This design was run with modified .lib files in place of the original ASAP7 PDK's. Gate delays, capacitances and power were changed (see the excerpt below), so these are not the results of the original ASAP7. The PDK's .lef, .gds and wire RC files are unchanged.

[src/rtl/rv_regfile_sb.sv]
// rv_regfile_sb: integer register file with a per-register pending-write
// scoreboard. It has two combinational read ports, one writeback port, and
// stall generation for RAW/WAW hazards at issue.
module rv_regfile_sb #(
  parameter int XLEN    = 32,
  parameter int NREG    = 32,
  parameter int AW      = 5,
  parameter bit BYPASS  = 1'b1,
  parameter bit ZERO_X0 = 1'b1
) (
  input  logic            clk,
  input  logic            rst,
  input  logic [AW-1:0]   ra1,
  input  logic [AW-1:0]   ra2,
  output logic [XLEN-1:0] rd1,
  output logic [XLEN-1:0] rd2,
  input  logic            we,
  input  logic [AW-1:0]   wa,
  input  logic [XLEN-1:0] wd,
  input  logic            iss_valid,
  input  logic            iss_use1,
  input  logic            iss_use2,
  input  logic            iss_wen,
  input  logic [AW-1:0]   iss_rd,
  output logic            stall,
  output logic [NREG-1:0] pend_vec,
  output logic [AW:0]     pend_cnt
);

  logic [XLEN-1:0] r_regs [NREG];
  logic [NREG-1:0] r_pend;
  logic [AW:0]     r_cnt;

  logic            w_wr_drop;
  logic            w_byp1;
  logic            w_byp2;
  logic            w_raw1;
  logic            w_raw2;
  logic            w_waw;
  logic            w_stall;
  logic            w_set;
  logic [NREG-1:0] w_pend_nxt;
  logic [AW:0]     w_cnt_nxt;

  // Writes to x0 are discarded so it always reads back as zero.
  assign w_wr_drop = ZERO_X0 && (wa == '0);

  // Same-cycle writeback forwarding matches per read port.
  assign w_byp1 = BYPASS && we && (wa == ra1);
  assign w_byp2 = BYPASS && we && (wa == ra2);

  // Combinational read ports: x0, then forwarded writeback, then array.
  always_comb begin
    rd1 = r_regs[ra1];
    rd2 = r_regs[ra2];
    if (w_byp1) rd1 = wd;
    if (w_byp2) rd2 = wd;
    if (ZERO_X0 && (ra1 == '0)) rd1 = '0;
    if (ZERO_X0 && (ra2 == '0)) rd2 = '0;
    if (rst) begin
      rd1 = '0;
      rd2 = '0;
    end
  end

  // Hazard detection. A WAW hazard is cleared when the older producer
  // retires in this same cycle, even when forwarding is disabled.
  assign w_raw1  = iss_use1 && r_pend[ra1] && !w_byp1;
  assign w_raw2  = iss_use2 && r_pend[ra2] && !w_byp2;
  assign w_waw   = iss_wen && r_pend[iss_rd] && !(we && (wa == iss_rd));
  assign w_stall = iss_valid && (w_raw1 || w_raw2 || w_waw);
  assign stall   = w_stall && !rst;

  assign w_set = iss_valid && iss_wen && !w_stall &&
                 !(ZERO_X0 && (iss_rd == '0));

  // Next pending vector. The set is applied after the clear, so a new
  // producer wins over a retiring one on the same register.
  always_comb begin
    w_pend_nxt = r_pend;
    if (we) w_pend_nxt[wa] = 1'b0;
    if (w_set) w_pend_nxt[iss_rd] = 1'b1;
    if (ZERO_X0) w_pend_nxt[0] = 1'b0;
  end

  // Population count of the next pending vector, registered with it.
  always_comb begin
    w_cnt_nxt = '0;
    for (int i = 0; i < NREG; i++) begin
      w_cnt_nxt = w_cnt_nxt + (AW+1)'(w_pend_nxt[i]);
    end
  end

  // Scoreboard state: the pending bits and their count.
  always_ff @(posedge clk) begin
    if (rst) begin
      r_pend <= '0;
      r_cnt  <= '0;
    end else begin
      r_pend <= w_pend_nxt;
      r_cnt  <= w_cnt_nxt;
    end
  end

  // Register array. Reset clears every entry.
  always_ff @(posedge clk) begin
    if (rst) begin
      for (int i = 0; i < NREG; i++) r_regs[i] <= '0;
    end else if (we && !w_wr_drop) begin
      r_regs[wa] <= wd;
    end
  end

  assign pend_vec = r_pend;
  assign pend_cnt = r_cnt;

endmodule

[config.mk]
export PLATFORM = asap7
export DESIGN_NAME = rv_regfile_sb
export DESIGN_NICKNAME = d
export VERILOG_FILES = /design/src/rtl/rv_regfile_sb.sv
export SDC_FILE = /design/constraint.sdc
export NUM_CORES = 2
export LEC_CHECK = 0
export BC_NLDM_LIB_FILES = /design/modified/asap7sc7p5t_AO_RVT_FF_nldm_211120.lib /design/modified/asap7sc7p5t_INVBUF_RVT_FF_nldm_220122.lib /design/modified/asap7sc7p5t_OA_RVT_FF_nldm_211120.lib /design/modified/asap7sc7p5t_SIMPLE_RVT_FF_nldm_211120.lib /design/modified/asap7sc7p5t_SEQ_RVT_FF_nldm_220123.lib
export BUFFER_PORTS_ARGS = -buffer_cell BUFx2_ASAP7_75t_R
export CAP_MARGIN = 20
export CORE_ASPECT_RATIO = 0.6
export CORE_MARGIN = 1
export CORE_UTILIZATION = 51
export CORNER = BC
export DETAILED_ROUTE_END_ITERATION = 10
export GPL_ROUTABILITY_DRIVEN = 0
export PLACE_DENSITY = 0.69
export SETUP_SLACK_MARGIN = 10.0
export SYNTH_ARGS = -nofsm -noshare
export SYNTH_HDL_FRONTEND = slang
export SYNTH_SLANG_ARGS = --single-unit
[constraint.sdc]
# times in ps, capacitances in fF
create_clock -name clk -period 925 [get_ports clk]
set_clock_uncertainty 5 [all_clocks]
set_input_delay 138.75 -clock clk [delete_from_list [all_inputs] [get_ports clk]]
set_output_delay 138.75 -clock clk [all_outputs]
set_load 1 [all_outputs]
[asap7_excerpts/config.mk]
# Some lines of asap7/config.mk
# The design's config.mk overrides what is set with ?=.
export DONT_USE_CELLS          = *x1p*_ASAP7* *xp*_ASAP7*
export DONT_USE_CELLS          += SDF* ICG*
export IO_PLACER_H             ?= M4
export IO_PLACER_V             ?= M5
export MIN_ROUTING_LAYER       ?= M2
export MIN_CLK_ROUTING_LAYER   ?= M4
export MAX_ROUTING_LAYER       ?= M7
[asap7_excerpts/tech.lef]
# Some lines of asap7/lef/asap7_tech_1x_201209.lef
LAYER M2
  TYPE ROUTING ;
  DIRECTION HORIZONTAL ;
  WIDTH 0.018 ;
  PITCH 0.045 0.036 ;
END M2
LAYER M3
  TYPE ROUTING ;
  DIRECTION VERTICAL ;
  PITCH 0.036 ;
  WIDTH 0.018 ;
END M3
LAYER M4
  TYPE ROUTING ;
  DIRECTION HORIZONTAL ;
  PITCH 0.048 ;
  WIDTH 0.024 ;
END M4
LAYER M5
  TYPE ROUTING ;
  DIRECTION VERTICAL ;
  PITCH 0.048 ;
  WIDTH 0.024 ;
END M5
LAYER M6
  TYPE ROUTING ;
  DIRECTION HORIZONTAL ;
  PITCH 0.064 ;
  WIDTH 0.032 ;
END M6
LAYER M7
  TYPE ROUTING ;
  DIRECTION VERTICAL ;
  PITCH 0.064 ;
  WIDTH 0.032 ;
  TYPE ROUTING ;
  DIRECTION VERTICAL ;
END M7
# Some lines of asap7/lef/asap7sc7p5t_28_R_1x_220121a.lef
SITE asap7sc7p5t
  CLASS CORE ;
  SIZE 0.054 BY 0.270 ;
END asap7sc7p5t
[asap7_excerpts/setRC.tcl]
# Some lines of asap7/setRC.tcl
# kohm/um and fF/um, for estimates until the routed wires are extracted.
set_layer_rc -layer M2 -resistance 4.62311E-02 -capacitance 1.84542E-01
set_layer_rc -layer M3 -resistance 3.63251E-02 -capacitance 1.53955E-01
set_layer_rc -layer M4 -resistance 2.03083E-02 -capacitance 1.89434E-01
set_layer_rc -layer M5 -resistance 1.93005E-02 -capacitance 1.71593E-01
set_layer_rc -layer M6 -resistance 1.18619E-02 -capacitance 1.76146E-01
set_layer_rc -layer M7 -resistance 1.25311E-02 -capacitance 1.47030E-01
set_wire_rc -signal -resistance 3.23151E-02 -capacitance 1.73323E-01
set_wire_rc -clock -resistance 5.13971E-02 -capacitance 1.44549E-01
[asap7_excerpts/modified/cells.lib]
/* modified .lib (not the original values) */
/* An excerpt, not the whole library; the values are the modified ones that the flow read. Cells:
   for some kinds of gate, the type with the most total area after synthesis. Some cells of the
   worst setup path after synthesis are included. Delay tables are given for some arcs of that path,
   cut to the rows and columns near its slews and loads. Where several tables fit an arc's edges,
   the slowest sets its delay; tables that set no delay on this path are left out. Further tables
   are examples, with their first few index points only. All files have the units and conditions of
   the first. Other cells, attributes and tables are omitted. */
/* /design/modified/asap7sc7p5t_AO_RVT_FF_nldm_211120.lib (modified) */
library (asap7sc7p5t_AO_RVT_FF_nldm_211120) {
  delay_model : table_lookup;
  capacitive_load_unit (1,ff);
  leakage_power_unit : "1pW";
  time_unit : "1ps";
  voltage_unit : "1V";
  nom_voltage : 0.77;
  lu_table_template (delay_template_7x7_x1) {
    variable_1 : input_net_transition;
    variable_2 : total_output_net_capacitance;
  }
  cell (AO211x2_ASAP7_75t_R) {
    area : 0.23328;
    pin (Y) {
      direction : output;
      function : "(A1 * A2) + (B) + (C)";
      timing () {
        related_pin : "C";
        timing_sense : positive_unate;
        timing_type : combinational;
        when : "(A1 * !A2 * !B)";
        cell_rise (delay_template_7x7_x1) {
          index_1 ("10, 20, 40");
          index_2 ("1.44, 2.88, 5.76");
          values ( \
            "10.2312, 11.7221, 14.2729", \
            "11.9811, 13.4667, 16.0193", \
            "14.6302, 16.1775, 18.775" \
          );
        }
      }
    }
    pin (A1) {
      direction : input;
      capacitance : 1.30874;
    }
    pin (A2) {
      direction : input;
      capacitance : 1.24016;
    }
    pin (B) {
      direction : input;
      capacitance : 1.18396;
    }
    pin (C) {
      direction : input;
      capacitance : 1.23673;
    }
  }
  cell (AO32x1_ASAP7_75t_R) {
    area : 0.11664;
    leakage_power () {
      value : 97.2592;
    }
    pin (Y) {
      direction : output;
      function : "(A1 * A2 * A3) + (B1 * B2)";
    }
    pin (A1) {
      direction : input;
      capacitance : 0.728272;
    }
    pin (A2) {
      direction : input;
      capacitance : 0.615355;
    }
    pin (A3) {
      direction : input;
      capacitance : 0.677857;
    }
    pin (B1) {
      direction : input;
      capacitance : 0.636541;
    }
    pin (B2) {
      direction : input;
      capacitance : 0.580447;
    }
  }
}
/* /design/modified/asap7sc7p5t_INVBUF_RVT_FF_nldm_220122.lib (modified) */
library (asap7sc7p5t_INVBUF_RVT_FF_nldm_211120) {
  lu_table_template (delay_template_7x7_x1) {
    variable_1 : input_net_transition;
    variable_2 : total_output_net_capacitance;
  }
  cell (BUFx2_ASAP7_75t_R) {
    area : 0.0729;
    leakage_power () {
      value : 113.942;
    }
    pin (Y) {
      direction : output;
      function : "A";
    }
    pin (A) {
      direction : input;
      capacitance : 0.542419;
    }
  }
  cell (BUFx3_ASAP7_75t_R) {
    area : 0.08748;
    pin (Y) {
      direction : output;
      function : "A";
      timing () {
        related_pin : "A";
        timing_sense : positive_unate;
        timing_type : combinational;
        cell_rise (delay_template_7x7_x1) {
          index_1 ("10, 20");
          index_2 ("5.76, 11.52");
          values ( \
            "12.895, 16.7692", \
            "14.8879, 18.7307" \
          );
        }
      }
    }
    pin (A) {
      direction : input;
      capacitance : 0.651902;
    }
  }
  cell (INVx1_ASAP7_75t_R) {
    area : 0.04374;
    leakage_power () {
      value : 41.0964;
    }
    pin (Y) {
      direction : output;
      function : "!A";
      timing () {
        related_pin : "A";
        timing_sense : negative_unate;
        timing_type : combinational;
        cell_rise (delay_template_7x7_x1) {
          index_1 ("20, 40, 80");
          index_2 ("1.44, 2.88, 5.76");
          values ( \
            "11.0924, 15.4313, 22.7308", \
            "14.7708, 20.5831, 29.3843", \
            "19.9586, 27.7066, 39.5552" \
          );
        }
      }
    }
    pin (A) {
      direction : input;
      capacitance : 0.683716;
    }
  }
}
/* /design/modified/asap7sc7p5t_OA_RVT_FF_nldm_211120.lib (modified) */
library (asap7sc7p5t_OA_RVT_FF_nldm_211120) {
  lu_table_template (delay_template_7x7_x1) {
    variable_1 : input_net_transition;
    variable_2 : total_output_net_capacitance;
  }
  power_lut_template (power_template_7x7_x1) {
    variable_1 : input_transition_time;
    variable_2 : total_output_net_capacitance;
  }
  cell (OA211x2_ASAP7_75t_R) {
    area : 0.11664;
    leakage_power () {
      value : 108.771;
    }
    pin (Y) {
      direction : output;
      function : "(A1 * B * C) + (A2 * B * C)";
      timing () {
        related_pin : "A1";
        timing_sense : positive_unate;
        timing_type : combinational;
        cell_rise (delay_template_7x7_x1) {
          index_1 ("5, 10");
          index_2 ("1.44, 2.88, 5.76");
          values ( \
            "12.1962, 14.0134, 17.0148", \
            "13.0906, 14.8475, 17.8633" \
          );
        }
      }
      internal_power () {
        related_pin : "C";
        when : "(!A1 * A2 * B)";
        rise_power (power_template_7x7_x1) {
          index_1 ("5, 10");
          index_2 ("1.44, 2.88");
          values ( \
            "0.246708, 0.253158", \
            "0.244421, 0.250652" \
          );
        }
      }
    }
    pin (A1) {
      direction : input;
      capacitance : 0.752221;
    }
    pin (A2) {
      direction : input;
      capacitance : 0.792882;
    }
    pin (B) {
      direction : input;
      capacitance : 0.607454;
    }
    pin (C) {
      direction : input;
      capacitance : 0.621693;
    }
  }
}
/* /design/modified/asap7sc7p5t_SIMPLE_RVT_FF_nldm_211120.lib (modified) */
library (asap7sc7p5t_SIMPLE_RVT_FF_nldm_250407) {
  lu_table_template (delay_template_7x7) {
    variable_1 : input_net_transition;
    variable_2 : total_output_net_capacitance;
  }
  power_lut_template (power_template_7x7) {
    variable_1 : input_transition_time;
    variable_2 : total_output_net_capacitance;
  }
  cell (AND2x2_ASAP7_75t_R) {
    area : 0.08748;
    pin (Y) {
      direction : output;
      function : "(A * B)";
      timing () {
        related_pin : "B";
        timing_sense : positive_unate;
        timing_type : combinational;
        cell_rise (delay_template_7x7) {
          index_1 ("5, 10, 20");
          index_2 ("1.44, 2.88");
          values ( \
            "11.7876, 13.8218", \
            "12.966, 14.9914", \
            "15.1259, 17.1503" \
          );
        }
      }
    }
    pin (A) {
      direction : input;
      capacitance : 0.588148;
    }
    pin (B) {
      direction : input;
      capacitance : 0.600091;
    }
  }
  cell (AND3x1_ASAP7_75t_R) {
    area : 0.08748;
    cell_leakage_power : 80.6029;
    leakage_power () {
      value : 80.6029;
    }
    pin (Y) {
      direction : output;
      function : "(A * B * C)";
    }
    pin (A) {
      direction : input;
      capacitance : 0.679455;
    }
    pin (B) {
      direction : input;
      capacitance : 0.636945;
    }
    pin (C) {
      direction : input;
      capacitance : 0.671234;
    }
  }
  cell (FAx1_ASAP7_75t_R) {
    area : 0.20412;
    cell_leakage_power : 138.159;
    leakage_power () {
      value : 138.159;
    }
    pin (CON) {
      direction : output;
      function : "(!A * !B) + (!A * !CI) + (!B * !CI)";
      timing () {
        related_pin : "A";
        timing_sense : negative_unate;
        timing_type : combinational;
        when : "(B * !CI)";
        cell_rise (delay_template_7x7) {
          index_1 ("5, 10, 20, 40");
          index_2 ("2.88, 5.76, 11.52");
          values ( \
            "26.8209, 42.5752, 74.0503", \
            "28.2934, 44.0747, 75.5544", \
            "30.9393, 46.7589, 78.2456", \
            "36.0098, 51.8833, 83.4342" \
          );
        }
      }
    }
    pin (SN) {
      direction : output;
      function : "(A * B * !CI) + (A * !B * CI) + (!A * B * CI) + (!A * !B * !CI)";
    }
    pin (A) {
      direction : input;
      capacitance : 2.34977;
    }
    pin (B) {
      direction : input;
      capacitance : 2.57828;
    }
    pin (CI) {
      direction : input;
      capacitance : 1.89898;
    }
  }
  cell (NAND2x1_ASAP7_75t_R) {
    area : 0.08748;
    cell_leakage_power : 102.962;
    leakage_power () {
      value : 102.962;
    }
    pin (Y) {
      direction : output;
      function : "(!A) + (!B)";
      internal_power () {
        related_pin : "B";
        rise_power (power_template_7x7) {
          index_1 ("5, 10");
          index_2 ("0.72, 1.44, 2.88");
          values ( \
            "0.220143, 0.240688, 0.259485", \
            "0.200784, 0.218608, 0.23934" \
          );
        }
      }
    }
    pin (A) {
      direction : input;
      capacitance : 1.06819;
    }
    pin (B) {
      direction : input;
      capacitance : 1.06974;
    }
  }
  cell (NAND3x2_ASAP7_75t_R) {
    area : 0.2916;
    pin (Y) {
      direction : output;
      function : "(!A) + (!B) + (!C)";
      timing () {
        related_pin : "C";
        timing_sense : negative_unate;
        timing_type : combinational;
        cell_rise (delay_template_7x7) {
          index_1 ("5, 10, 20");
          index_2 ("1.44, 2.88");
          values ( \
            "12.1185, 14.4329", \
            "13.9041, 16.2411", \
            "17.6308, 19.9937" \
          );
        }
      }
    }
    pin (A) {
      direction : input;
      capacitance : 2.86219;
    }
    pin (B) {
      direction : input;
      capacitance : 2.79273;
    }
    pin (C) {
      direction : input;
      capacitance : 2.59113;
    }
  }
  cell (NOR2x1_ASAP7_75t_R) {
    area : 0.08748;
    cell_leakage_power : 46.7904;
    leakage_power () {
      value : 46.7904;
    }
    pin (Y) {
      direction : output;
      function : "(!A * !B)";
      timing () {
        related_pin : "A";
        timing_sense : negative_unate;
        timing_type : combinational;
        cell_rise (delay_template_7x7) {
          index_1 ("5, 10, 20");
          index_2 ("0.72, 1.44");
          values ( \
            "6.24663, 7.9858", \
            "7.36866, 9.16334", \
            "8.8142, 10.9539" \
          );
        }
      }
    }
    pin (A) {
      direction : input;
      capacitance : 1.29643;
    }
    pin (B) {
      direction : input;
      capacitance : 1.31399;
    }
  }
  cell (OR3x1_ASAP7_75t_R) {
    area : 0.08748;
    cell_leakage_power : 77.9032;
    leakage_power () {
      value : 77.9032;
    }
    pin (Y) {
      direction : output;
      function : "(A) + (B) + (C)";
    }
    pin (A) {
      direction : input;
      capacitance : 0.777897;
    }
    pin (B) {
      direction : input;
      capacitance : 0.729693;
    }
    pin (C) {
      direction : input;
      capacitance : 0.769059;
    }
  }
  cell (OR4x1_ASAP7_75t_R) {
    area : 0.10206;
    pin (Y) {
      direction : output;
      function : "(A) + (B) + (C) + (D)";
      timing () {
        related_pin : "B";
        timing_sense : positive_unate;
        timing_type : combinational;
        cell_fall (delay_template_7x7) {
          index_1 ("5, 10, 20");
          index_2 ("0.72, 1.44, 2.88");
          values ( \
            "14.9546, 16.771, 19.7331", \
            "15.5521, 17.3636, 20.3252", \
            "16.9005, 18.7075, 21.6706" \
          );
        }
      }
    }
    pin (A) {
      direction : input;
      capacitance : 0.781747;
    }
    pin (B) {
      direction : input;
      capacitance : 0.730238;
    }
    pin (C) {
      direction : input;
      capacitance : 0.728677;
    }
    pin (D) {
      direction : input;
      capacitance : 0.750227;
    }
  }
  cell (TIELOx1_ASAP7_75t_R) {
    area : 0.04374;
    cell_leakage_power : 1.49701;
    leakage_power () {
      value : 1.49701;
    }
    pin (L) {
      direction : output;
      function : "0";
    }
  }
  cell (XOR2x1_ASAP7_75t_R) {
    area : 0.17496;
    pin (Y) {
      direction : output;
      function : "(A * !B) + (!A * B)";
      timing () {
        related_pin : "A";
        timing_sense : positive_unate;
        timing_type : combinational;
        when : "!B";
        cell_fall (delay_template_7x7) {
          index_1 ("10, 20");
          index_2 ("0.72, 1.44");
          values ( \
            "10.8689, 11.7688", \
            "12.2725, 13.1675" \
          );
        }
      }
    }
    pin (A) {
      direction : input;
      capacitance : 1.81948;
    }
    pin (B) {
      direction : input;
      capacitance : 1.8157;
    }
  }
  cell (XOR2x2_ASAP7_75t_R) {
    area : 0.16038;
    cell_leakage_power : 138.794;
    leakage_power () {
      value : 138.794;
    }
    pin (Y) {
      direction : output;
      function : "(A * !B) + (!A * B)";
    }
    pin (A) {
      direction : input;
      capacitance : 1.06553;
    }
    pin (B) {
      direction : input;
      capacitance : 1.15746;
    }
  }
}
/* /design/modified/asap7sc7p5t_SEQ_RVT_FF_nldm_220123.lib (modified) */
library (asap7sc7p5t_SEQ_RVT_FF_nldm_220123) {
  lu_table_template (delay_template_7x7) {
    variable_1 : input_net_transition;
    variable_2 : total_output_net_capacitance;
  }
  power_lut_template (passive_power_template_7x1) {
    variable_1 : input_transition_time;
  }
  cell (DFFHQNx1_ASAP7_75t_R) {
    area : 0.2916;
    leakage_power () {
      value : 248.652;
    }
    pin (QN) {
      direction : output;
      function : "IQN";
      timing () {
        related_pin : "CLK";
        timing_sense : non_unate;
        timing_type : rising_edge;
        cell_rise (delay_template_7x7) {
          index_1 ("5, 10");
          index_2 ("0.72, 1.44, 2.88");
          values ( \
            "29.0292, 31.8941, 36.5783", \
            "30.3819, 33.2126, 37.9021" \
          );
        }
      }
    }
    pin (CLK) {
      direction : input;
      capacitance : 0.720374;
      internal_power () {
        when : "(!D * !QN)";
        fall_power (passive_power_template_7x1) {
          index_1 ("5, 10");
          values ( \
            "0.635046, 0.62992" \
          );
        }
      }
    }
    pin (D) {
      direction : input;
      capacitance : 0.857463;
    }
    ff (IQN,IQNN) {
      clocked_on : "CLK";
      next_state : "!D";
    }
  }
}
Results with the modified .lib:
* Yosys cells after proc, flatten, opt, wreduce, memory -nomap -nowiden
Memories as Yosys holds them, arrays and structs flattened.
Cells that the tools add are included.
** Operators by class
- $add $sub $neg :: 30
- $lt $le $gt $ge :: 6
- Equality and inequality tests :: 3
- Muxes and demuxes :: 26
- Bitwise logic cells :: 3
- Reductions and logical operators :: 31
** Operators by type and width (count)
- $mux W32 :: 9
- $add A6 B1 Y6 :: 25
- $and A32 B32 Y32 :: 1
- $not A32 Y32 :: 1
- $or A32 B32 Y32 :: 1
- $reduce_or A32 Y1 :: 1
- $lt A5 B6 Y1 const B :: 4
- $logic_not A5 Y1 :: 4
- $logic_and A1 B1 Y1 :: 17
- $bmux W1 S5 :: 3
- $eq A5 B5 Y1 :: 3
- $mux W1 :: 11
- $demux W1 S5 :: 2
- $ge A5 B1 Y1 const B :: 2
- $logic_not A1 Y1 :: 7
- $add A5 B1 Y6 :: 1
- $add A4 B1 Y5 :: 1
- $mux W5 :: 1
- $add A3 B1 Y4 :: 1
- $add A2 B1 Y3 :: 1
- $add A1 B1 Y2 :: 1
- $logic_or A1 B1 Y1 :: 2
** Word-level totals
- Register bits after elaboration :: 38
- Bits in writable memories :: 1024
- Output and inout port bits :: 103
- Memories :: 1
** Memories
- r_regs :: words 32, width 32, rd ports 2, clocked after memory_dff 0, write ports 32, line 30 : logic [XLEN-1:0] r_regs [NREG];

* Longest topological paths before layout
- Word-level depth :: 41
- Gate-level depth with buffers :: 29
- Gate-level depth less buffers :: 26

* Worst setup path after synthesis
Ideal clock, no wire load.
- Kind :: input port to flip-flop
- Start :: input wa[1]
- End :: register r_cnt[3] (netlist: pend_cnt[3])
- Setup time :: 12.9 ps
- Arrival time :: 713.2 ps
- Data required time :: 907.1 ps
- Slack :: 194.0 ps
- Cell stages on the path :: 23
- Path through :: BUFx3 XOR2x1 OR4x1 OR3x2 NAND3x2 AO211x2 AND3x2 BUFx3 AOI21x1 FAx1 FAx1 FAx1 FAx1 INVx1 FAx1 INVx1 FAx1 INVx1 FAx1 FAx1 XNOR2x2 XNOR2x2 AND2x2
** Between the ends
- Cells in the longest elaborated chain, start to end :: 41
- Elaborated cells on any way between the ends :: 58
- Those cells by class :: add/sub: 30; order compare: 2; eq/ne: 3; mux: 4; bitwise: 3; reduce/logical: 16
** RTL lines
- start, declared :: line 18 : input logic [AW-1:0] wa,
- branches (longest 10 deep; another with $lt A5 B6 Y1)
- $mux W32 * :: line 82 : if (w_set) w_pend_nxt[iss_rd] = 1'b1;
- $add A1 B1 Y2 :: line 90 : w_cnt_nxt = w_cnt_nxt + (AW+1)'(w_pend_nxt[i]);
- $add A2 B1 Y3 :: line 90
- $add A3 B1 Y4 :: line 90
- $add A4 B1 Y5 :: line 90
- $add A5 B1 Y6 :: line 90
- $add A6 B1 Y6 (24 in a row) :: line 90
- $add A6 B1 Y6 * :: line 90
- end signal, assigned :: line 101 : r_cnt <= w_cnt_nxt;
- end, declared :: line 32 : logic [AW:0] r_cnt;
Every way passes the cells marked *.
A chain may end at the register's enable or synchronous reset.

* Final worst setup path
- Start :: input ra2[0]
- End :: output rd2[4]
** Between the ends
- Cells in the longest elaborated chain, start to end :: 5
- Elaborated cells on any way between the ends :: 7
- Those cells by class :: eq/ne: 1; mux: 3; reduce/logical: 2; memory: 1
** RTL lines
- start, declared :: line 14 : input logic [AW-1:0] ra2,
- branches (longest 3 deep; another with $mem_v2 Z32 W32)
- $mux W32 * :: line 59 : if (ZERO_X0 && (ra2 == '0)) rd2 = '0;
- $mux W32 * :: line 60 : if (rst) begin
- end, declared :: line 16 : output logic [XLEN-1:0] rd2,
Marks and branches as above.

* The excerpt's cells in the synthesized netlist
** Cells by type
- DFFHQNx1 :: count 1028, area of all instances 299.765 µm²
- OA211x2 :: count 1003, area of all instances 116.990 µm²
- NAND2x1 :: count 962, area of all instances 84.156 µm²
- BUFx2 :: count 734, area of all instances 53.509 µm²
- OR3x1 :: count 366, area of all instances 32.018 µm²
- INVx1 :: count 695, area of all instances 30.399 µm²
- AO32x1 :: count 178, area of all instances 20.762 µm²
- AND3x1 :: count 117, area of all instances 10.235 µm²
- BUFx3 :: count 109, area of all instances 9.535 µm²
- AND2x2 :: count 80, area of all instances 6.998 µm²
- FAx1 :: count 24, area of all instances 4.899 µm²
- NOR2x1 :: count 45, area of all instances 3.937 µm²
- OR4x1 :: count 36, area of all instances 3.674 µm²
- XOR2x2 :: count 9, area of all instances 1.443 µm²
- NAND3x2 :: count 1, area of all instances 0.292 µm²
- AO211x2 :: count 1, area of all instances 0.233 µm²
- XOR2x1 :: count 1, area of all instances 0.175 µm²
- TIELOx1 :: count 1, area of all instances 0.044 µm²
- other types (28) :: count 2332, area of all instances 256.462 µm²
- total :: count 7722, area of all instances 935.526 µm²

* Cell delays on the worst setup path before layout
Ideal clock, no wire load.
** Start of the path
- Kind :: input port to flip-flop
- Arrival at the input port :: 138.8 ps
** Arcs
- BUFx3 :: pins A->Y, edge in and out fall->fall, slew at the input 0.0 ps, fanout 10, load capacitance 9.14 fF, cell delay 12.9 ps
- XOR2x1 :: pins A->Y, edge in and out fall->fall, slew at the input 13.2 ps, fanout 1, load capacitance 0.73 fF, cell delay 11.3 ps
- OR4x1 :: pins B->Y, edge in and out fall->fall, slew at the input 6.0 ps, fanout 2, load capacitance 2.39 fF, cell delay 18.9 ps
- OR3x2 :: pins B->Y, edge in and out fall->fall, slew at the input 11.6 ps, fanout 6, load capacitance 5.48 fF, cell delay 20.5 ps
- NAND3x2 :: pins C->Y, edge in and out fall->rise, slew at the input 12.8 ps, fanout 1, load capacitance 1.24 fF, cell delay 14.6 ps
- AO211x2 :: pins C->Y, edge in and out rise->rise, slew at the input 16.4 ps, fanout 4, load capacitance 2.55 fF, cell delay 12.5 ps
- AND3x2 :: pins B->Y, edge in and out rise->rise, slew at the input 7.6 ps, fanout 5, load capacitance 2.97 fF, cell delay 19.5 ps
- BUFx3 :: pins A->Y, edge in and out rise->rise, slew at the input 12.1 ps, fanout 10, load capacitance 9.95 fF, cell delay 16.1 ps
- AOI21x1 :: pins A1->Y, edge in and out rise->fall, slew at the input 16.7 ps, fanout 1, load capacitance 2.35 fF, cell delay 7.6 ps
- FAx1 :: pins A->SN, edge in and out fall->fall, slew at the input 10.1 ps, fanout 1, load capacitance 2.58 fF, cell delay 54.6 ps
- FAx1 :: pins B->CON, edge in and out fall->rise, slew at the input 45.3 ps, fanout 2, load capacitance 3.31 fF, cell delay 43.1 ps
- FAx1 :: pins B->SN, edge in and out rise->fall, slew at the input 60.7 ps, fanout 1, load capacitance 2.58 fF, cell delay 69.6 ps
- [... 2 more ...]
- INVx1 :: pins A->Y, edge in and out fall->rise, slew at the input 25.5 ps, fanout 1, load capacitance 2.57 fF, cell delay 15.8 ps
- FAx1 :: pins B->CON, edge in and out rise->fall, slew at the input 20.3 ps, fanout 1, load capacitance 0.68 fF, cell delay 17.3 ps
- FAx1 :: pins CON->SN, edge in and out fall->rise, slew at the input 20.6 ps, fanout 1, load capacitance 0.68 fF, cell delay 13.5 ps
- INVx1 :: pins A->Y, edge in and out rise->fall, slew at the input 26.6 ps, fanout 1, load capacitance 2.35 fF, cell delay 13.5 ps
- FAx1 :: pins A->CON, edge in and out fall->rise, slew at the input 16.7 ps, fanout 2, load capacitance 3.81 fF, cell delay 35.2 ps
- FAx1 :: pins CON->SN, edge in and out rise->fall, slew at the input 62.0 ps, fanout 1, load capacitance 0.68 fF, cell delay 16.4 ps
- INVx1 :: pins A->Y, edge in and out fall->rise, slew at the input 23.5 ps, fanout 1, load capacitance 2.57 fF, cell delay 15.4 ps
- FAx1 :: pins B->CON, edge in and out rise->fall, slew at the input 19.8 ps, fanout 2, load capacitance 2.66 fF, cell delay 26.0 ps
- FAx1 :: pins CI->CON, edge in and out fall->rise, slew at the input 37.2 ps, fanout 1, load capacitance 1.15 fF, cell delay 26.6 ps
- XNOR2x2 :: pins A->Y, edge in and out rise->fall, slew at the input 40.7 ps, fanout 1, load capacitance 0.98 fF, cell delay 19.4 ps
- XNOR2x2 :: pins B->Y, edge in and out fall->rise, slew at the input 5.1 ps, fanout 1, load capacitance 0.60 fF, cell delay 12.0 ps
- AND2x2 :: pins B->Y, edge in and out rise->rise, slew at the input 4.1 ps, fanout 1, load capacitance 0.86 fF, cell delay 10.8 ps
** End of the path
- Arrival time :: 713.2 ps
- Data required time :: 907.1 ps
- Slack :: 194.0 ps

Results with the modified .lib:
==> results_tabular.tex <==
\begin{tabular}{lr}
\hline
Metric & Value \\
\hline
\multicolumn{2}{l}{\textbf{Finish}} \\
\quad Nets & 7284 \\
\quad Leading cell type in the layout, fill and taps excluded & DFFHQNx1\_ASAP7\_75t\_R \\
\quad Commonest cells after routing, fill and taps aside & 1028 x DFFHQNx1\_ASAP7\_75t\_R, 1013 x OA21x2\_ASAP7\_75t\_R, 1003 x OA211x2\_ASAP7\_75t\_R \\
\quad Fraction of layout cells with a size suffix above 1 & 36.29\% \\
\quad Layout-stage area growth over the synthesis result & 0.06071\% \\
\quad Number of inserted diodes & 0 \\
\multicolumn{2}{l}{\textbf{Die}} \\
\quad Die X-Extent & 57.29 um \\
\quad Number of core rows & 122 \\
\quad Core region area & 1820 um2 \\
\quad Total Die Area & 2015 um2 \\
\quad Initial cell density of the core & 51.41\% \\
\quad Die Y & 35.18 um \\
\quad Number of placed I/O pins & 162 \\
\multicolumn{2}{l}{\textbf{Worst setup path}} \\
\quad Crit path launch type & input port \\
\quad R2r worst-path depth & 21 \\
\quad R2R Setup Slk & 248 ps \\
\quad Worst-path maximum fanout & 122 \\
\quad Required time of the critical path & 781 ps \\
\quad Startpoint-to-endpoint class of the critical path & in -> out \\
\quad CP endpoint kind & output pin \\
\quad Data arrival, critical path & 729 ps \\
\multicolumn{2}{l}{\textbf{Global route}} \\
\quad Total congestion overflow after global routing & 0 \\
\quad Via count of the first global-routing pass & 62180 \\
\quad Maximum number of pins on one net before global-route repair & 133 \\
\quad Overall track demand over capacity in global routing & 16.52\% \\
\quad Global-route wire length before repair & 40540 um \\
\multicolumn{2}{l}{\textbf{Timing}} \\
\quad Max-Slew Margin vs Limit & -17.08\% \\
\quad Final worst hold slack & 31.58 ps \\
\quad Final Max Tran Viols & 123 \\
\quad Unrepaired setup endpoints after global routing & false \\
\quad Period utilization & 94.35\% \\
\quad Minimum clock period & 872.8 ps \\
\quad Final hold viol count & 0 \\
\quad Slew at the pin closest to its max-slew limit & 374.7 ps \\
\quad Peak Freq & 1.146 GHz \\
\quad Final total negative setup slack & 0 ps \\
\quad Final setup violation count & 0 \\
\multicolumn{2}{l}{\textbf{Routing}} \\
\quad Number of optimization iterations in the first detailed-route pass & 8 \\
\quad Average wire length per cell after detail routing & 3.810 um \\
\quad M2 WL & 10010 um \\
\quad Number of design rule violations left after detail routing & 0 \\
\quad Number of nets with antenna violations after detailed routing & 0 \\
\quad Routed via count divided by cell count & 10.00 \\
\quad Routed wire length & 29020 um \\
\quad Overall via count from detail\_route & 76190 \\
\quad Starting DRT DRC Count & 2463 \\
\quad Routed length on M4 & 5386 um \\
\quad M3 wirelength from detailed routing & 12820 um \\
\multicolumn{2}{l}{\textbf{Logic synthesis}} \\
\quad Sequential cell area fraction in the yosys report & 32.04\% \\
\quad Largest cells by area after synthesis & DFFHQNx1\_ASAP7\_75t\_R 32\%, OA211x2\_ASAP7\_75t\_R 13\%, OAI21x1\_ASAP7\_75t\_R 11\%, OA21x2\_ASAP7\_75t\_R 11\%, NAND2x1\_ASAP7\_75t\_R 9.0\% \\
\quad \#FFs+latches synth & 1028 \\
\quad Post-Synthesis Cells & 7722 \\
\quad Combined area of all synthesized cells & 935.5 um2 \\
\quad Asr flop ratio synth & 0\% \\
\quad Most used flip-flop cell after synthesis & DFFHQNx1\_ASAP7\_75t\_R \\
\quad Fraction of synthesized cell area taken by the top area cell type & 32.04\% \\
\quad Mapped Avg Cell Area & 0.1212 um2 \\
\quad YS warnings & 1 \\
\quad Biggest area consumer among synthesized cells & DFFHQNx1\_ASAP7\_75t\_R \\
\quad Cell variety after synth & 46 \\
\multicolumn{2}{l}{\textbf{Run}} \\
\quad Maximum capacitance violations & 0 \\
\multicolumn{2}{l}{\textbf{Clocking}} \\
\quad CTS tree & done \\
\quad Cts bufs inserted & 59 \\
\quad H-tree Lvls & 2 \\
\quad Register clock-pin slew on the reported worst setup and hold paths & 16 ps \\
\quad Clock sinks & 1028 \\
\quad Clock Path Buffers & 3 \\
\quad Worst-Skew Late Latency & 62 ps \\
\quad Number of cells upsized or downsized after cts & 0 \\
\quad Post-CTS setup buffer count & 0 \\
\quad Hold buffer count at cts & 0 \\
\quad Clock Tree Root & BUFx16f\_ASAP7\_75t\_R \\
\multicolumn{2}{l}{\textbf{Placement}} \\
\quad Detailed-placement wirelength estimate & 16800 um \\
\quad \# port buffers & 159 \\
\multicolumn{2}{l}{\textbf{Worst hold path}} \\
\quad Cells on Worst Hold Path & 2 \\
\quad Worst min path class & reg -> reg \\
\multicolumn{2}{l}{\textbf{Power}} \\
\quad Leakage power of the design & 831.7 nW \\
\quad PD cells & 3878 nW/um2 \\
\quad Worst VDD drop & 2284 uV \\
\multicolumn{2}{l}{\textbf{Outcome}} \\
\quad Result of the run & finished with violations \\
\quad Violations in the final reports & slew limit \\
\hline
\end{tabular}
[cells by family (layout without fill, tap and decap cells)]
family / Yosys count / count (layout) / synth area share [%]
other: 1 / 2 / 0.004675
and+or+nand+nor: 1678 / 1678 / 15.98
buffers and inverters: 1578 / 1105 / 10.57
xor gates and xnor gates: 16 / 16 / 0.2759
adders and majority gates: 26 / 26 / 0.5517
DFF: 1028 / 1028 / 32.04
AOI/OAI and AO/OA: 3395 / 3395 / 40.57
[through the flow]
stage | instances | utilization, % | cell area, um2 | worst slack (ps) | power [W]
3_5_place_dp | 7503 | 49.71 | 904.6 | 38.19 | 0.002207
4_1_cts | 7613 | 51.34 | 934.3 | 109.8 | 0.003598
5_1_grt | 7618 | 51.44 | 936.1 | 83.45 | 0.003679
2_1_floorplan | 7723 | - | 935.6 | 194.0 | 0.002107
3_3_place_gp | 7502 | 49.69 | 904.2 | 45.07 | 0.002206
6_report | 7618 | 51.44 | 936.1 | 52.23 | 0.003630
[layer usage]
layer | up-vias | GRT usage, %
M1 | 26110 | -
M2 | 41800 | 40.53
M3 | 7607 | 30.73
M4 | 626 | 7.097
M5 | 39 | 2.654
M6 | 2 | 0.1518
M7 | - | 0
[where the power goes]
part / switching (W) / internal [W] / total, W / leakage [nW]
Sequential: 0.0000258 / 0.00149 / 0.00151 / 280
Clock: 0.000801 / 0.000642 / 0.00144 / 37.7
Combinational: 0.000423 / 0.000250 / 0.000674 / 514
[Yosys cell counts (80+ instances only)]
| cell | n |
|---|---|
| AO21x1_ASAP7_75t_R | 179 |
| AO32x1_ASAP7_75t_R | 178 |
| BUFx3_ASAP7_75t_R | 109 |
| AND3x1_ASAP7_75t_R | 117 |
| OA211x2_ASAP7_75t_R | 1003 |
| OR3x1_ASAP7_75t_R | 366 |
| DFFHQNx1_ASAP7_75t_R | 1028 |
| AND2x2_ASAP7_75t_R | 80 |
| INVx1_ASAP7_75t_R | 695 |
| OAI21x1_ASAP7_75t_R | 899 |
| NAND2x1_ASAP7_75t_R | 962 |
| OA21x2_ASAP7_75t_R | 1013 |
| BUFx2_ASAP7_75t_R | 734 |
[flip-flops by register name, summed over array words and instances, names as in the netlist]
name	flops
pend_cnt	5
pend_vec	31
r_regs	992
[final cells by class]
class / instances / area, um2
fillers: 9087 / 883.6
multi-input cells: 5115 / 536.9
flip-flops and latches: 1028 / 299.8
inverters: 696 / 30.59
repair buffers: 299 / 28.43
clock buffers: 59 / 25.22
well taps: 368 / 10.73
clock inverters: 51 / 4.389
tie cells: 2 / 0.08748
[critical path, cell delays in order]
cell                 delay (ps)
BUFx8_ASAP7_75t_R            13
BUFx24_ASAP7_75t_R           20
BUFx6f_ASAP7_75t_R           32
BUFx6f_ASAP7_75t_R           43
BUFx3_ASAP7_75t_R            54
BUFx6f_ASAP7_75t_R           30
NAND2x1_ASAP7_75t_R          36
OA211x2_ASAP7_75t_R          16
OR3x1_ASAP7_75t_R             8
AO21x1_ASAP7_75t_R           10
AND3x1_ASAP7_75t_R           15
OR3x1_ASAP7_75t_R             7
OA211x2_ASAP7_75t_R          13
BUFx2_ASAP7_75t_R            10
[path summary, 6_finish.rpt]
path / from / end
worst max-delay path: ra2[0] / rd2[4]
worst min-delay path: r_regs[24][19] / r_regs[24][19]
worst max register to register: pend_vec[15] / pend_cnt[3]
worst min register to register: r_regs[24][19] / r_regs[24][19]
Power figures use the tool's default switching activity.
